File: src/rtl/led_trail_fader.sv
// PWM driver for eight LEDs that trail a one-hot position word: the lit position
// runs at full brightness and earlier positions fade by DECAY on every step strobe.
module led_trail_fader #(
  parameter int unsigned PWM_BITS = 4,
  parameter int unsigned DECAY    = 4
) (
  input  logic       clk,
  input  logic       reset,
  input  logic [7:0] count,
  input  logic       step,
  output logic [7:0] led,
  output logic       frame_start
);

  localparam logic [PWM_BITS-1:0] MAX       = '1;
  localparam logic [PWM_BITS:0]   DECAY_EXT = (PWM_BITS+1)'(DECAY);
  localparam logic [PWM_BITS-1:0] DECAY_W   = PWM_BITS'(DECAY);

  logic [PWM_BITS-1:0] pwm_cnt;
  logic [PWM_BITS-1:0] level      [8];
  logic [PWM_BITS-1:0] level_next [8];
  logic [PWM_BITS-1:0] duty       [8];
  logic                frame_end;

  // The position bit overrides a simultaneous step; decay saturates at zero.
  always_comb begin
    frame_end = (pwm_cnt == MAX);
    for (int unsigned i = 0; i < 8; i++) begin
      level_next[i] = level[i];
      if (count[i]) begin
        level_next[i] = MAX;
      end else if (step) begin
        level_next[i] = ({1'b0, level[i]} > DECAY_EXT) ? level[i] - DECAY_W : '0;
      end
    end
  end

  always_ff @(posedge clk) begin
    if (reset) begin
      pwm_cnt     <= '0;
      frame_start <= 1'b0;
      led         <= '0;
      for (int unsigned i = 0; i < 8; i++) begin
        level[i] <= '0;
        duty[i]  <= '0;
      end
    end else begin
      pwm_cnt     <= pwm_cnt + 1'b1;
      frame_start <= frame_end;
      for (int unsigned i = 0; i < 8; i++) begin
        level[i] <= level_next[i];
        // Duty takes the level as it stands in the last frame cycle, so an update
        // arriving on that same edge waits one more frame.
        if (frame_end) begin
          duty[i] <= level[i];
        end
        led[i] <= (duty[i] == MAX) || (pwm_cnt < duty[i]);
      end
    end
  end

endmodule

File: config.mk
export PLATFORM = ihp-sg13g2
export DESIGN_NAME = led_trail_fader
export DESIGN_NICKNAME = d
export VERILOG_FILES = /design/src/rtl/led_trail_fader.sv
export SDC_FILE = /design/constraint.sdc
export NUM_CORES = 1
export LEC_CHECK = 0
export ABC_AREA = 1
export ABC_CLOCK_PERIOD_IN_PS = 2600
export BUFFER_PORTS_ARGS = -buffer_cell sg13g2_buf_4
export CAP_MARGIN = 20
export CORE_AREA = 18 18 116 119
export DETAILED_ROUTE_END_ITERATION = 10
export DIE_AREA = 0 0 134 137
export PLACE_DENSITY = 0.8
export REMOVE_ABC_BUFFERS = 1
export SYNTH_ARGS = -nofsm -noshare
export SYNTH_HDL_FRONTEND = slang
export SYNTH_SLANG_ARGS = --single-unit
File: constraint.sdc
create_clock -name clk -period 2.6 [get_ports clk]
set_input_delay 0.13 -clock clk [delete_from_list [all_inputs] [get_ports clk]]
set_output_delay 0.13 -clock clk [all_outputs]
set_load 0.01 [all_outputs]
==> After elaboration in Yosys (flattened, before gate mapping) <==
Memories as Yosys holds them, arrays and structs flattened.
Index checks and enable logic that the tools add are counted.
{ "word_totals": {"ram_bits": 64, "word_cells": 109, "input_bits": 11, "mem_count": 2, "ff_bits": 13, "output_inout_bits": 9} }
{ "op_classes": {"eq_ne": 9, "magnitude_cmp": 16, "add_sub_neg": 9, "bitwise_logic": 16, "n_reduce_logical": 8, "mux": 46} }
{ "mem_list": {"columns": ["name", "depth", "width", "read_ports", "rd_ports_with_merged_regs", "wr", "line", "rtl"], "rows": [
  ["duty", 8, 4, 8, 0, 8, "22", "logic [PWM_BITS-1:0] duty [8];"],
  ["level", 8, 4, 8, 0, 8, "20", "logic [PWM_BITS-1:0] level [8];"]
]} }
{ "ops": {"columns": ["op", "n"], "rows": [
  ["$mux 4", 40],
  ["$eq 4x4->1 const B", 9],
  ["$gt 4x3->1 const B", 8],
  ["$lt 4x4->1", 8],
  ["$sub 4x3->4 const B", 8],
  ["$or 1x1->1", 16],
  ["$logic_or 1x1->1", 8],
  ["$mux 1", 6],
  ["$add 4x1->4 const B", 1]
]} }

==> Longest topological paths before layout <==
Gate-level depths: netlist of run 1.
{ "depth": {"depth_word": 5, "ltp_mapped": 6, "depth_no_buf": 5} }

==> Worst setup path before layout of run 1 <==
No wires, ideal clock.
{ "synth_timing": {"kind": "reg-to-reg", "startpoint": "reg pwm_cnt[0]", "endpoint": "mem duty[2][2], in the netlist duty[0][10]", "period_less_slack_ns": 0.813, "path_stages_with_launch": 6, "n_path_buf": 1, "required_time_ns": 2.482, "setup_time_ns": 0.118, "path_slack_ns": 1.787, "arrival_time_ns": 0.694, "path_cell_list": "dfrbpq_1 > nand3_1 > nor2_2 > buf_8 > nand3_1 > nand2_1"} }
{ "synth_lines": {"columns": ["item", "line", "rtl"], "rows": [
  ["start: declaration", "19", "logic [PWM_BITS-1:0] pwm_cnt;"],
  ["start signal: assignment", "48", "pwm_cnt <= pwm_cnt + 1'b1;"],
  ["end: declaration", "22", null]
]} }

==> PnR_summary.wiki, run 1 <==
{| class="wikitable"
! Metric !! Value
|-
| Type of element capturing the critical path || flop
|-
| Maximum operating frequency || 885 MHz
|-
| Area of the mapped netlist || 5080 µm²
|-
| TritonCTS clock tree || built
|-
| Peak supply drop || 2580 µV
|-
| Hold_buf cts || 10
|-
| Vertical die dimension || 137 µm
|-
| Antenna-violating nets left || 0
|-
| Hold wc startpoint || step
|-
| Number of tap instances || 0
|-
| Worst hold path class || in -> reg
|-
| Clk slew on worst S/H paths || 0.03 ns
|-
| DIE AREA || 18,400 µm²
|-
| DR pass1 iterations || 4
|-
| Terminus of the critical flop-to-flop path || duty[0][9]$_SDFFCE_PN0P_
|-
| Top cell type by total area after synthesis || dfrbpq_1
|-
| Via count of the first global-routing pass || 2,276
|-
| Quantity of gates resized following cts || 0
|-
| Final estimated routing congestion in global placement || 0.448
|-
| Total instance count after detailed placement || 406
|-
| Area share of the leading cell type in the synthesized netlist || 58.8%
|-
| Routed wirelength normalized by instance count || 18.8 µm
|-
| Avg Vias per Cell || 5.21
|-
| Hold Fails Final Rpt || 0
|-
| Number of rows in the core area || 26
|-
| Number of failing setup endpoints in the final timing report || 0
|-
| CP Data Arrival Time || 1.34 ns
|-
| H-tree level count || 4
|-
| P_sw || 0.323 mW
|-
| Clk root buf || buf_4
|-
| Combinational share of power || 3.9%
|-
| Overall global routing resource usage || 6.71%
|-
| Area growth from synthesis to layout || 25.6%
|-
| Internal || 1.80 mW
|-
| Count of buffers inserted at the top-level ports || 19
|-
| Most used cells in the layout excluding fill and tap cells || nand2_1 (75), dfrbpq_1 (61), tiehi (61)
|-
| Maximum number of pins on one net before global-route repair || 17
|-
| Peak fanout along the critical path || 8
|-
| Wire length of the first global-routing pass || 13,500 µm
|-
| Failing checks || fanout limit
|-
| Initial core utilization || 53.1%
|-
| Total detailed-routing wirelength || 8180 µm
|-
| Biggest area contributors in the synthesized netlist || dfrbpq_1 (59%), nand2_1 (11%), nand3_1 (10%), a21oi_1 (5.7%), o21ai_1 (3.0%)
|-
| Number of antenna violations at the first check in global routing || 0
|-
| Remaining global-route overflow || 0
|-
| Iteration-0 DRC count of the detailed router || 108
|-
| Pins over their fanout limit || 1
|-
| Worst setup path category || in -> reg
|-
| Final core utilization || 66.7%
|-
| Startpoint of the worst register-to-register path || pwm_cnt[0]$_SDFF_PP0_
|-
| Clock Latency Late Sink || 0.33 ns
|-
| Clock tree sinks || 61
|-
| Worst Hold Depth || 4
|-
| Switching power share of the total || 15.3%
|-
| Largest clock skew in the final design || 0.00310 ns
|-
| Share of the cycle needed by the critical path after routing || 43.5%
|-
| HPWL reported at the end of detailed placement || 6080 µm
|-
| Number of standard cells in the layout, taps in and fillers out || 436
|-
| Mean instance size in the synthesized netlist || 16.0 µm²
|-
| Fraction of final layout cells sized beyond drive strength 1 || 9.17%
|-
| Most common cell after layout, fill and taps aside || nand2_1
|-
| Minimum clock period || 1.13 ns
|-
| Part of the total power dissipated in the clock network || 34.1%
|-
| Unique cell type count in the Yosys netlist || 17
|-
| Setup TNS after final layout || 0 ns
|-
| Tightest Pin Transition || 0.259 ns
|-
| Reg2reg path depth || 6
|-
| Core Area || 9580 µm²
|-
| Leakage dissipation || 231 nW
|-
| # Max-Cap Violations || 0
|-
| ANT cells || 0
|-
| Proportion of synthesized chip area in sequential cells || 58.8%
|-
| Number of buffers inserted by post-CTS setup repair || 0
|-
| Maximum clock insertion buffer count || 2
|-
| Final net count || 446
|-
| Run status || complete, but fails checks
|-
| DRC violation count after routing || 0
|-
| Power density over the cells || 332 nW/µm²
|-
| Final slew viol count || 0
|-
| Synth warnings || 1
|-
| Unrepaired setup endpoints after global routing || no
|-
| Via count of the routed design || 2,271
|-
| Worst slew margin || 89.7%
|-
| Share of total power in sequential cells || 62.0%
|-
| Reg2reg setup slack || 1.48 ns
|-
| CP Data Required Time || 2.81 ns
|-
| Gate count after technology mapping || 318
|-
| Total I/O pin count || 20
|-
| Worst hold endpoint || level[0][6]$_SDFFE_PP0P_
|-
| Die Width || 134 µm
|-
| #FFs+latches synth || 61
|-
| TritonCTS buffer count || 17
|-
| Startpoint type of the worst setup path || input pin
|}
-- cells by family after synthesis --
kind of cell	count (synthesis)	synth area share [%]
buffers and inverters	44	6.32
AND/OR/NAND/NOR	163	26.0
AO/OA/AOI/OAI	49	8.75
flip-flops	61	58.8
other	1	0.143
-- stage by stage --
step	worst slack (ns)	hold slack (ns)	cell area [µm²]	power [mW]
floorplan	1.42	0.183	5350	1.36
global placement	1.54	0.279	5810	1.39
detailed placement	1.48	0.288	5810	1.40
CTS	1.47	0.158	6380	2.13
global route	1.33	0.175	6380	2.19
finish	1.47	0.172	6380	2.12
-- power groups by stage --
stage                     Combinational (mW)  Clock [mW]  Sequential [mW]
after floorplan                       0.0407           0             1.32
after global placement                0.0674           0             1.32
after detailed placement              0.0707           0             1.32
after CTS                             0.0810       0.735             1.31
after global routing                  0.0943       0.780             1.31
final                                 0.0833       0.723             1.31
-- final cells by class --
type | count | area, µm²
Timing Repair Buffer | 54 | 621
Inverter | 28 | 158
Tie cell | 61 | 443
Sequential cell | 61 | 2990
Clock buffer | 17 | 392
Fill cell | 498 | 3190
Multi-Input combinational cell | 212 | 1770
Clock inverter | 3 | 16.3
-- layer usage --
metal / up-vias / wire (µm) / track usage, %
Metal2: 971 / 4780 / 17.5
Metal1: 1261 / - / -
Metal3: 39 / 3240 / 10.1
Metal5: - / 0 / 0
Metal4: 0 / 156 / 0
-- Yosys cell counts (all sizes together) --
master / count
dfrbpq: 61
nand2: 75
and3: 2
nor2: 19
nand4: 1
buf: 16
nor2b: 9
nand3: 57
a21oi: 32
tiehi: 1
inv: 28
o21ai: 17
-- worst max-delay path by stage --
stage	startpoint	to	slack, ns	cells after the start
after global placement	pwm_cnt[0]$_SDFF_PP0_	duty[0][1]$_SDFFCE_PN0P_	1.54	6
final	reset	duty[0][31]$_SDFFCE_PP0P_	1.47	8
after CTS	pwm_cnt[0]$_SDFF_PP0_	duty[0][3]$_SDFFCE_PN0P_	1.47	6
after global routing	pwm_cnt[0]$_SDFF_PP0_	duty[0][10]$_SDFFCE_PN0P_	1.33	6
after floorplan	pwm_cnt[2]$_SDFF_PP0_	pwm_cnt[3]$_SDFF_PP0_	1.42	2
after detailed placement	pwm_cnt[0]$_SDFF_PP0_	duty[0][3]$_SDFFCE_PN0P_	1.48	6
-- flip-flops by register name (all words and copies together), names as in the netlist --
register / count
duty: 24
frame_start: 1
led: 8
level: 24
pwm_cnt: 4
-- worst max-delay path, stage by stage --
cell	delay (ns)
dlygate4sd3_1	0.36
buf_4	0.09
inv_2	0.05
buf_1	0.16
buf_1	0.19
buf_1	0.18
nand3_1	0.12
nand2_1	0.05
Note: power is estimated with default switching activity, not from simulation.
==> inputs of run 2 (changes only) <==
--- a/config.mk
+++ b/config.mk
@@ -6,7 +6,7 @@
 export NUM_CORES = 1
 export LEC_CHECK = 0
 export ABC_AREA = 1
-export ABC_CLOCK_PERIOD_IN_PS = 2600
+export ABC_CLOCK_PERIOD_IN_PS = 1100
 export BUFFER_PORTS_ARGS = -buffer_cell sg13g2_buf_4
 export CAP_MARGIN = 20
 export CORE_AREA = 18 18 116 119
==> constraint.sdc (replaced) <==
create_clock -name clk -period 1.1 [get_ports clk]
set_input_delay 0.055 -clock clk [delete_from_list [all_inputs] [get_ports clk]]
set_output_delay 0.055 -clock clk [all_outputs]
set_load 0.01 [all_outputs]
==> PnR_summary.wiki, run 2 (synthesized netlist as in run 1, its figures left out) <==
{| class="wikitable"
! Metric !! Value
|-
| Run status || complete, but fails checks
|-
| Failing checks || fanout limit
|-
| Worst hold path class || in -> reg
|-
| Worst setup path category || in -> reg
|-
| # Max-Cap Violations || 0 (unchanged)
|-
| H-tree level count || 4 (unchanged)
|-
| TritonCTS clock tree || built
|-
| Clk root buf || buf_4
|-
| Final net count || 452 (+1.3%)
|-
| Startpoint type of the worst setup path || input pin
|-
| Maximum operating frequency || 990 MHz
|-
| Worst slew margin || 91.5% (+1.9 points)
|-
| Power density over the cells || 776 nW/µm² (+130%)
|-
| Quantity of gates resized following cts || 0 (unchanged)
|-
| Initial core utilization || 53.1% (unchanged)
|-
| Routed wirelength normalized by instance count || 17.9 µm (-4.7%)
|-
| Clk slew on worst S/H paths || 0.03 ns (about the same)
|-
| Most common cell after layout, fill and taps aside || nand2_1
|-
| Minimum clock period || 1.01 ns
|-
| Unrepaired setup endpoints after global routing || no
|-
| Wire length of the first global-routing pass || 13,200 µm (-2.1%)
|-
| Avg Vias per Cell || 5.09 (-2.3%)
|-
| Type of element capturing the critical path || flop
|-
| Peak fanout along the critical path || 8 (unchanged)
|-
| Total I/O pin count || 20 (unchanged)
|-
| Die Width || 134 µm (unchanged)
|-
| Core Area || 9580 µm² (unchanged)
|-
| Final core utilization || 67.4% (+0.78 points)
|-
| Number of buffers and inverters on the critical path || 4 (-2)
|-
| ANT cells || 0 (unchanged)
|-
| Vertical die dimension || 137 µm (unchanged)
|-
| Total detailed-routing wirelength || 7890 µm (-3.4%)
|-
| Number of antenna violations at the first check in global routing || 0 (unchanged)
|-
| Largest clock skew in the final design || 0.00649 ns (+0.00340 ns)
|-
| Peak supply drop || 6430 µV (+150%)
|-
| Remaining global-route overflow || 0 (unchanged)
|-
| Area growth from synthesis to layout || 27.1%
|-
| Iteration-0 DRC count of the detailed router || 156 (+44%)
|-
| Count of buffers inserted at the top-level ports || 19 (unchanged)
|-
| Overall global routing resource usage || 6.53% (-0.18 points)
|-
| Final estimated routing congestion in global placement || 0.447 (-0.29%)
|-
| Via count of the first global-routing pass || 2,283 (+0.31%)
|-
| Tightest Pin Transition || 0.213 ns (-0.0467 ns)
|-
| Setup TNS after final layout || 0 ns (unchanged)
|-
| Sequence of cells on the critical path || dlygate4sd3_1 -> buf_4 -> inv_1 -> a21oi_1 -> a21oi_1 -> dlygate4sd3_1
|-
| Largest stage delay, worst path || 0.37 ns (about the same)
|-
| Leakage dissipation || 230 nW (-0.56%)
|-
| Clock Latency Late Sink || 0.34 ns (about the same)
|-
| Final slew viol count || 0 (unchanged)
|-
| Share of the cycle needed by the critical path after routing || 91.9%
|-
| Number of tap instances || 0 (unchanged)
|-
| DR pass1 iterations || 4 (unchanged)
|-
| Via count of the routed design || 2,249 (-0.97%)
|-
| HPWL reported at the end of detailed placement || 5970 µm (-1.8%)
|-
| DRC violation count after routing || 0 (unchanged)
|-
| Antenna-violating nets left || 0 (unchanged)
|-
| Clock tree sinks || 61 (unchanged)
|-
| Post-Layout Inst Area || 6460 µm² (+1.2%)
|-
| Most used cells in the layout excluding fill and tap cells || nand2_1 (75), dfrbpq_1 (61), tiehi (61)
|-
| Maximum clock insertion buffer count || 2 (unchanged)
|-
| Number of failing setup endpoints in the final timing report || 0 (unchanged)
|-
| CP Data Arrival Time || 1.23 ns (-0.11 ns)
|-
| Filler instances || 484 (-2.8%)
|-
| Number of rows in the core area || 26 (unchanged)
|-
| TritonCTS buffer count || 17 (unchanged)
|-
| Critical-path top delay cell || dlygate4sd3_1
|-
| Pins over their fanout limit || 1 (unchanged)
|-
| DIE AREA || 18,400 µm² (unchanged)
|-
| Number of standard cells in the layout, taps in and fillers out || 442 (+1.4%)
|-
| Maximum number of pins on one net before global-route repair || 17 (unchanged)
|-
| Total instance count after detailed placement || 409 (+0.74%)
|-
| Area of placed instances || 5840 µm² (+0.47%)
|-
| CP Data Required Time || 1.32 ns (-1.49 ns)
|-
| Leading registers by flop count || duty: 24 flops, level: 24 flops, led: 8 flops
|-
| Fraction of final layout cells sized beyond drive strength 1 || 9.95% (+0.78 points)
|-
| Hold Fails Final Rpt || 0 (unchanged)
|-
| Kind of cell adding the most delay to the critical path || buffers and inverters
|}
-- run 2: cell types whose count changed in the layout (fill, tap and decap cells not counted), sizes merged --
cell,previous run,this run
buf,61,66
dlygate4sd3,10,11
-- run 2: layout make-up --
type / count / area (µm²) / area share (%)
Sequential cell: 61 / 2990 / 46.3
Multi-Input combinational cell: 212 / 1770 / 27.3
Clock inverter: 3 / 16.3 / 0.253
Tie cell: 61 / 443 / 6.86
Clock buffer: 17 / 392 / 6.07
Inverter: 28 / 158 / 2.44
Timing Repair Buffer: 60 / 695 / 10.8
-- run 2: stage by stage --
step	hold WS [ns]	total power, mW	setup WS (ns)
final	0.254	5.01	0.0895
after global routing	0.246	5.19	0.0174
after CTS	0.249	5.04	0.0381
after detailed placement	0.226	3.30	0.0604
after global placement	0.216	3.29	0.124
after floorplan	0.108	3.22	-0.0757
-- run 2: what timing repair did --
action                                  in CTS  in global routing
endpoints found under the setup margin       0                 18
endpoints found under the hold margin       25                  0
hold buffers                                11                  0
setup buffers                                0                  2
-- run 2: final timing paths --
path,slack (ns),end,depth (start not counted),start
worst max register to register,0.11,duty[0][5]$_SDFFCE_PN0P_,6,pwm_cnt[0]$_SDFF_PP0_
worst min-delay path,0.25,level[0][15]$_SDFFE_PP0P_,3,reset
worst max-delay path,0.09,level[0][14]$_SDFFE_PP0P_,6,step
worst min register to register,0.29,duty[0][14]$_SDFFCE_PN0P_,2,duty[0][14]$_SDFFCE_PN0P_
-- run 2: worst register-to-register path, delay by kind of cell (launching register included) --
family / cells / stage delay [ns]
and+or+nand+nor: 4 / 0.40
buffers and inverters: 2 / 0.25
DFF: 1 / 0.22
-- run 2: power by group --
| group | internal [mW] | total, mW | switching (mW) |
|---|---|---|---|
| combinational | 0.0780 | 0.199 | 0.121 |
| clock | 1.10 | 1.71 | 0.607 |
| sequential | 3.07 | 3.10 | 0.0344 |
-- run 2: routing by layer --
metal	GRT usage (%)	wire length [µm]
Metal5	0	0
Metal2	17.0	4540
Metal3	9.86	3270
Metal4	0	76
==> inputs of run 3 (changes only) <==
--- a/config.mk
+++ b/config.mk
@@ -13,6 +13,7 @@
 export DETAILED_ROUTE_END_ITERATION = 10
 export DIE_AREA = 0 0 134 137
 export PLACE_DENSITY = 0.8
+export RECOVER_POWER = 50
 export REMOVE_ABC_BUFFERS = 1
 export SYNTH_ARGS = -nofsm -noshare
 export SYNTH_HDL_FRONTEND = slang
==> PnR_summary.wiki, run 3 (synthesized netlist as in run 1, its figures left out) <==
{| class="wikitable"
! Metric !! Value
|-
| Most common cell after layout, fill and taps aside || nand2_1
|-
| Post-Layout Inst Area || 6440 µm² (-0.25%)
|-
| DIE AREA || 18,400 µm² (unchanged)
|-
| DRC violation count after routing || 0 (unchanged)
|-
| Unrepaired setup endpoints after global routing || no
|-
| Top Layer Used || Metal4
|-
| Quantity of gates resized following cts || 0 (unchanged)
|-
| Most used cells in the layout excluding fill and tap cells || nand2_1 (75), dfrbpq_1 (61), tiehi (61)
|-
| Antenna-violating nets left || 0 (unchanged)
|-
| Share of the cycle needed by the critical path after routing || 93.2% (+1.3 points)
|-
| Kind of cell adding the most delay to the critical path || buffers and inverters
|-
| Clock Latency Late Sink || 0.33 ns (about the same)
|-
| Worst Setup Slack, final || 0.0751 ns (-0.0144 ns)
|-
| Clock tree sinks || 61 (unchanged)
|-
| Amount of wire on Metal4 after detailed routing || 77 µm (+1.3%)
|-
| TritonCTS clock tree || built
|-
| Routed wirelength normalized by instance count || 18.0 µm (+0.71%)
|-
| Final net count || 452 (unchanged)
|-
| Avg Vias per Cell || 5.10 (+0.31%)
|-
| Tightest Pin Transition || 0.223 ns (+0.0103 ns)
|-
| Critical-path top delay cell || dlygate4sd3_1
|-
| Peak supply drop || 6430 µV (about the same)
|-
| Area of placed instances || 5840 µm² (unchanged)
|-
| Overall global routing resource usage || 6.53% (unchanged)
|-
| # Max-Cap Violations || 0 (unchanged)
|-
| Total detailed-routing wirelength || 7950 µm (+0.71%)
|-
| Area growth from synthesis to layout || 26.7%
|-
| Worst hold path class || in -> reg
|-
| Final slew viol count || 0 (unchanged)
|-
| Startpoint type of the worst setup path || input pin
|-
| Hold Fails Final Rpt || 0 (unchanged)
|-
| Fraction of final layout cells sized beyond drive strength 1 || 7.47% (-2.5 points)
|-
| Count of buffers inserted at the top-level ports || 19 (unchanged)
|-
| Leakage dissipation || 229 nW (-0.54%)
|-
| Run status || complete, but fails checks
|-
| Die Width || 134 µm (unchanged)
|-
| Leading registers by flop count || duty: 24 flops, level: 24 flops, led: 8 flops
|-
| Maximum number of pins on one net before global-route repair || 17 (unchanged)
|-
| Amount of wire on Metal3 after detailed routing || 3290 µm (+0.49%)
|-
| Maximum operating frequency || 976 MHz (-1.4%)
|-
| Number of antenna violations at the first check in global routing || 0 (unchanged)
|-
| Total I/O pin count || 20 (unchanged)
|-
| HPWL reported at the end of detailed placement || 5970 µm (unchanged)
|-
| Via count of the routed design || 2,256 (+0.31%)
|-
| Wire length of the first global-routing pass || 13,200 µm (unchanged)
|-
| CP Data Required Time || 1.32 ns (about the same)
|-
| Largest stage delay, worst path || 0.38 ns (about the same)
|-
| Remaining global-route overflow || 0 (unchanged)
|-
| Worst setup path category || in -> reg
|-
| Initial core utilization || 53.1% (unchanged)
|-
| Type of element capturing the critical path || flop
|-
| Vertical die dimension || 137 µm (unchanged)
|-
| Largest clock skew in the final design || 0.00633 ns (-0.000160 ns)
|-
| Reg2reg setup slack || 0.11 ns (about the same)
|-
| Number of tap instances || 0 (unchanged)
|-
| Maximum clock insertion buffer count || 2 (unchanged)
|-
| CP Data Arrival Time || 1.24 ns (about the same)
|-
| Final core utilization || 67.3% (-0.17 points)
|-
| H-tree level count || 4 (unchanged)
|-
| Failing checks || fanout limit
|-
| Minimum clock period || 1.02 ns (+0.0144 ns)
|-
| Clk slew on worst S/H paths || 0.03 ns (about the same)
|-
| Number of buffers and inverters on the critical path || 4 (unchanged)
|-
| ANT cells || 0 (unchanged)
|-
| Setup Slack @ Placement || 0.0604 ns (unchanged)
|-
| Power density over the cells || 778 nW/µm² (+0.20%)
|-
| Via count of the first global-routing pass || 2,283 (unchanged)
|-
| Clk root buf || buf_4
|-
| Iteration-0 DRC count of the detailed router || 161 (+3.2%)
|-
| Number of standard cells in the layout, taps in and fillers out || 442 (unchanged)
|-
| Peak fanout along the critical path || 8 (unchanged)
|-
| Sequence of cells on the critical path || dlygate4sd3_1 -> buf_4 -> inv_1 -> a21oi_1 -> a21oi_1 -> dlygate4sd3_1
|-
| Total instance count after detailed placement || 409 (unchanged)
|-
| Metal2 WL || 4580 µm (+0.86%)
|-
| DR pass1 iterations || 4 (unchanged)
|-
| Pins over their fanout limit || 1 (unchanged)
|-
| Number of failing setup endpoints in the final timing report || 0 (unchanged)
|-
| Core Area || 9580 µm² (unchanged)
|-
| TritonCTS buffer count || 17 (unchanged)
|-
| Final estimated routing congestion in global placement || 0.447 (unchanged)
|-
| Number of rows in the core area || 26 (unchanged)
|-
| Worst slew margin || 91.1% (-0.41 points)
|}
-- run 3: changes by cell type in the layout (fill, tap and decap cells not counted), sizes merged --
cell         change
dlygate4sd2      +8
buf              -8
-- run 3: power by group --
part	switching, mW	internal, mW
Sequential	0.0347	3.07
Combinational	0.121	0.0766
Clock	0.606	1.10
-- run 3: final timing paths --
kind | start | endpoint | depth (start not counted)
worst max-delay path | step | level[0][14]$_SDFFE_PP0P_ | 6
worst min register to register | duty[0][14]$_SDFFCE_PN0P_ | duty[0][14]$_SDFFCE_PN0P_ | 2
worst max register to register | pwm_cnt[0]$_SDFF_PP0_ | duty[0][5]$_SDFFCE_PN0P_ | 6
worst min-delay path | count[1] | level[0][4]$_SDFFE_PP0P_ | 4
-- run 3: worst register-to-register path: stages (launching register included) --
cell and delay [ns]:
dfrbpq_1 0.22, nand3_1 0.15, nor2_2 0.10, buf_8 0.10, buf_1 0.14, nand3_1 0.10, nand2_1 0.05
-- run 3: area by class of cell --
type	count	area (µm²)
Sequential cell	61	2990
Timing Repair Buffer	60	680
Tie cell	61	443
Multi-Input combinational cell	212	1770
Inverter	28	156
Clock inverter	3	16.3
Fill cell	487	3140
Clock buffer	17	392
-- run 3: metal layers --
layer / up-vias / GRT usage, %
Metal3: 25 / 9.86
Metal4: 0 / 0
Metal5: - / 0
Metal1: 1277 / -
Metal2: 954 / 17.0
-- run 3: what timing repair did --
action,CTS,global route
setup buffers,0,2
setup endpoints to repair,0,18
hold buffers,11,0
endpoints found under the hold margin,25,0
-- run 3: through the flow --
step,hold WS [ns],power (mW),TNS (ns)
after floorplan,0.108,3.22,-1.33
after global placement,0.216,3.29,0
final,0.294,5.01,0
after detailed placement,0.226,3.30,0
after global routing,0.276,5.19,0
after CTS,0.249,5.04,0
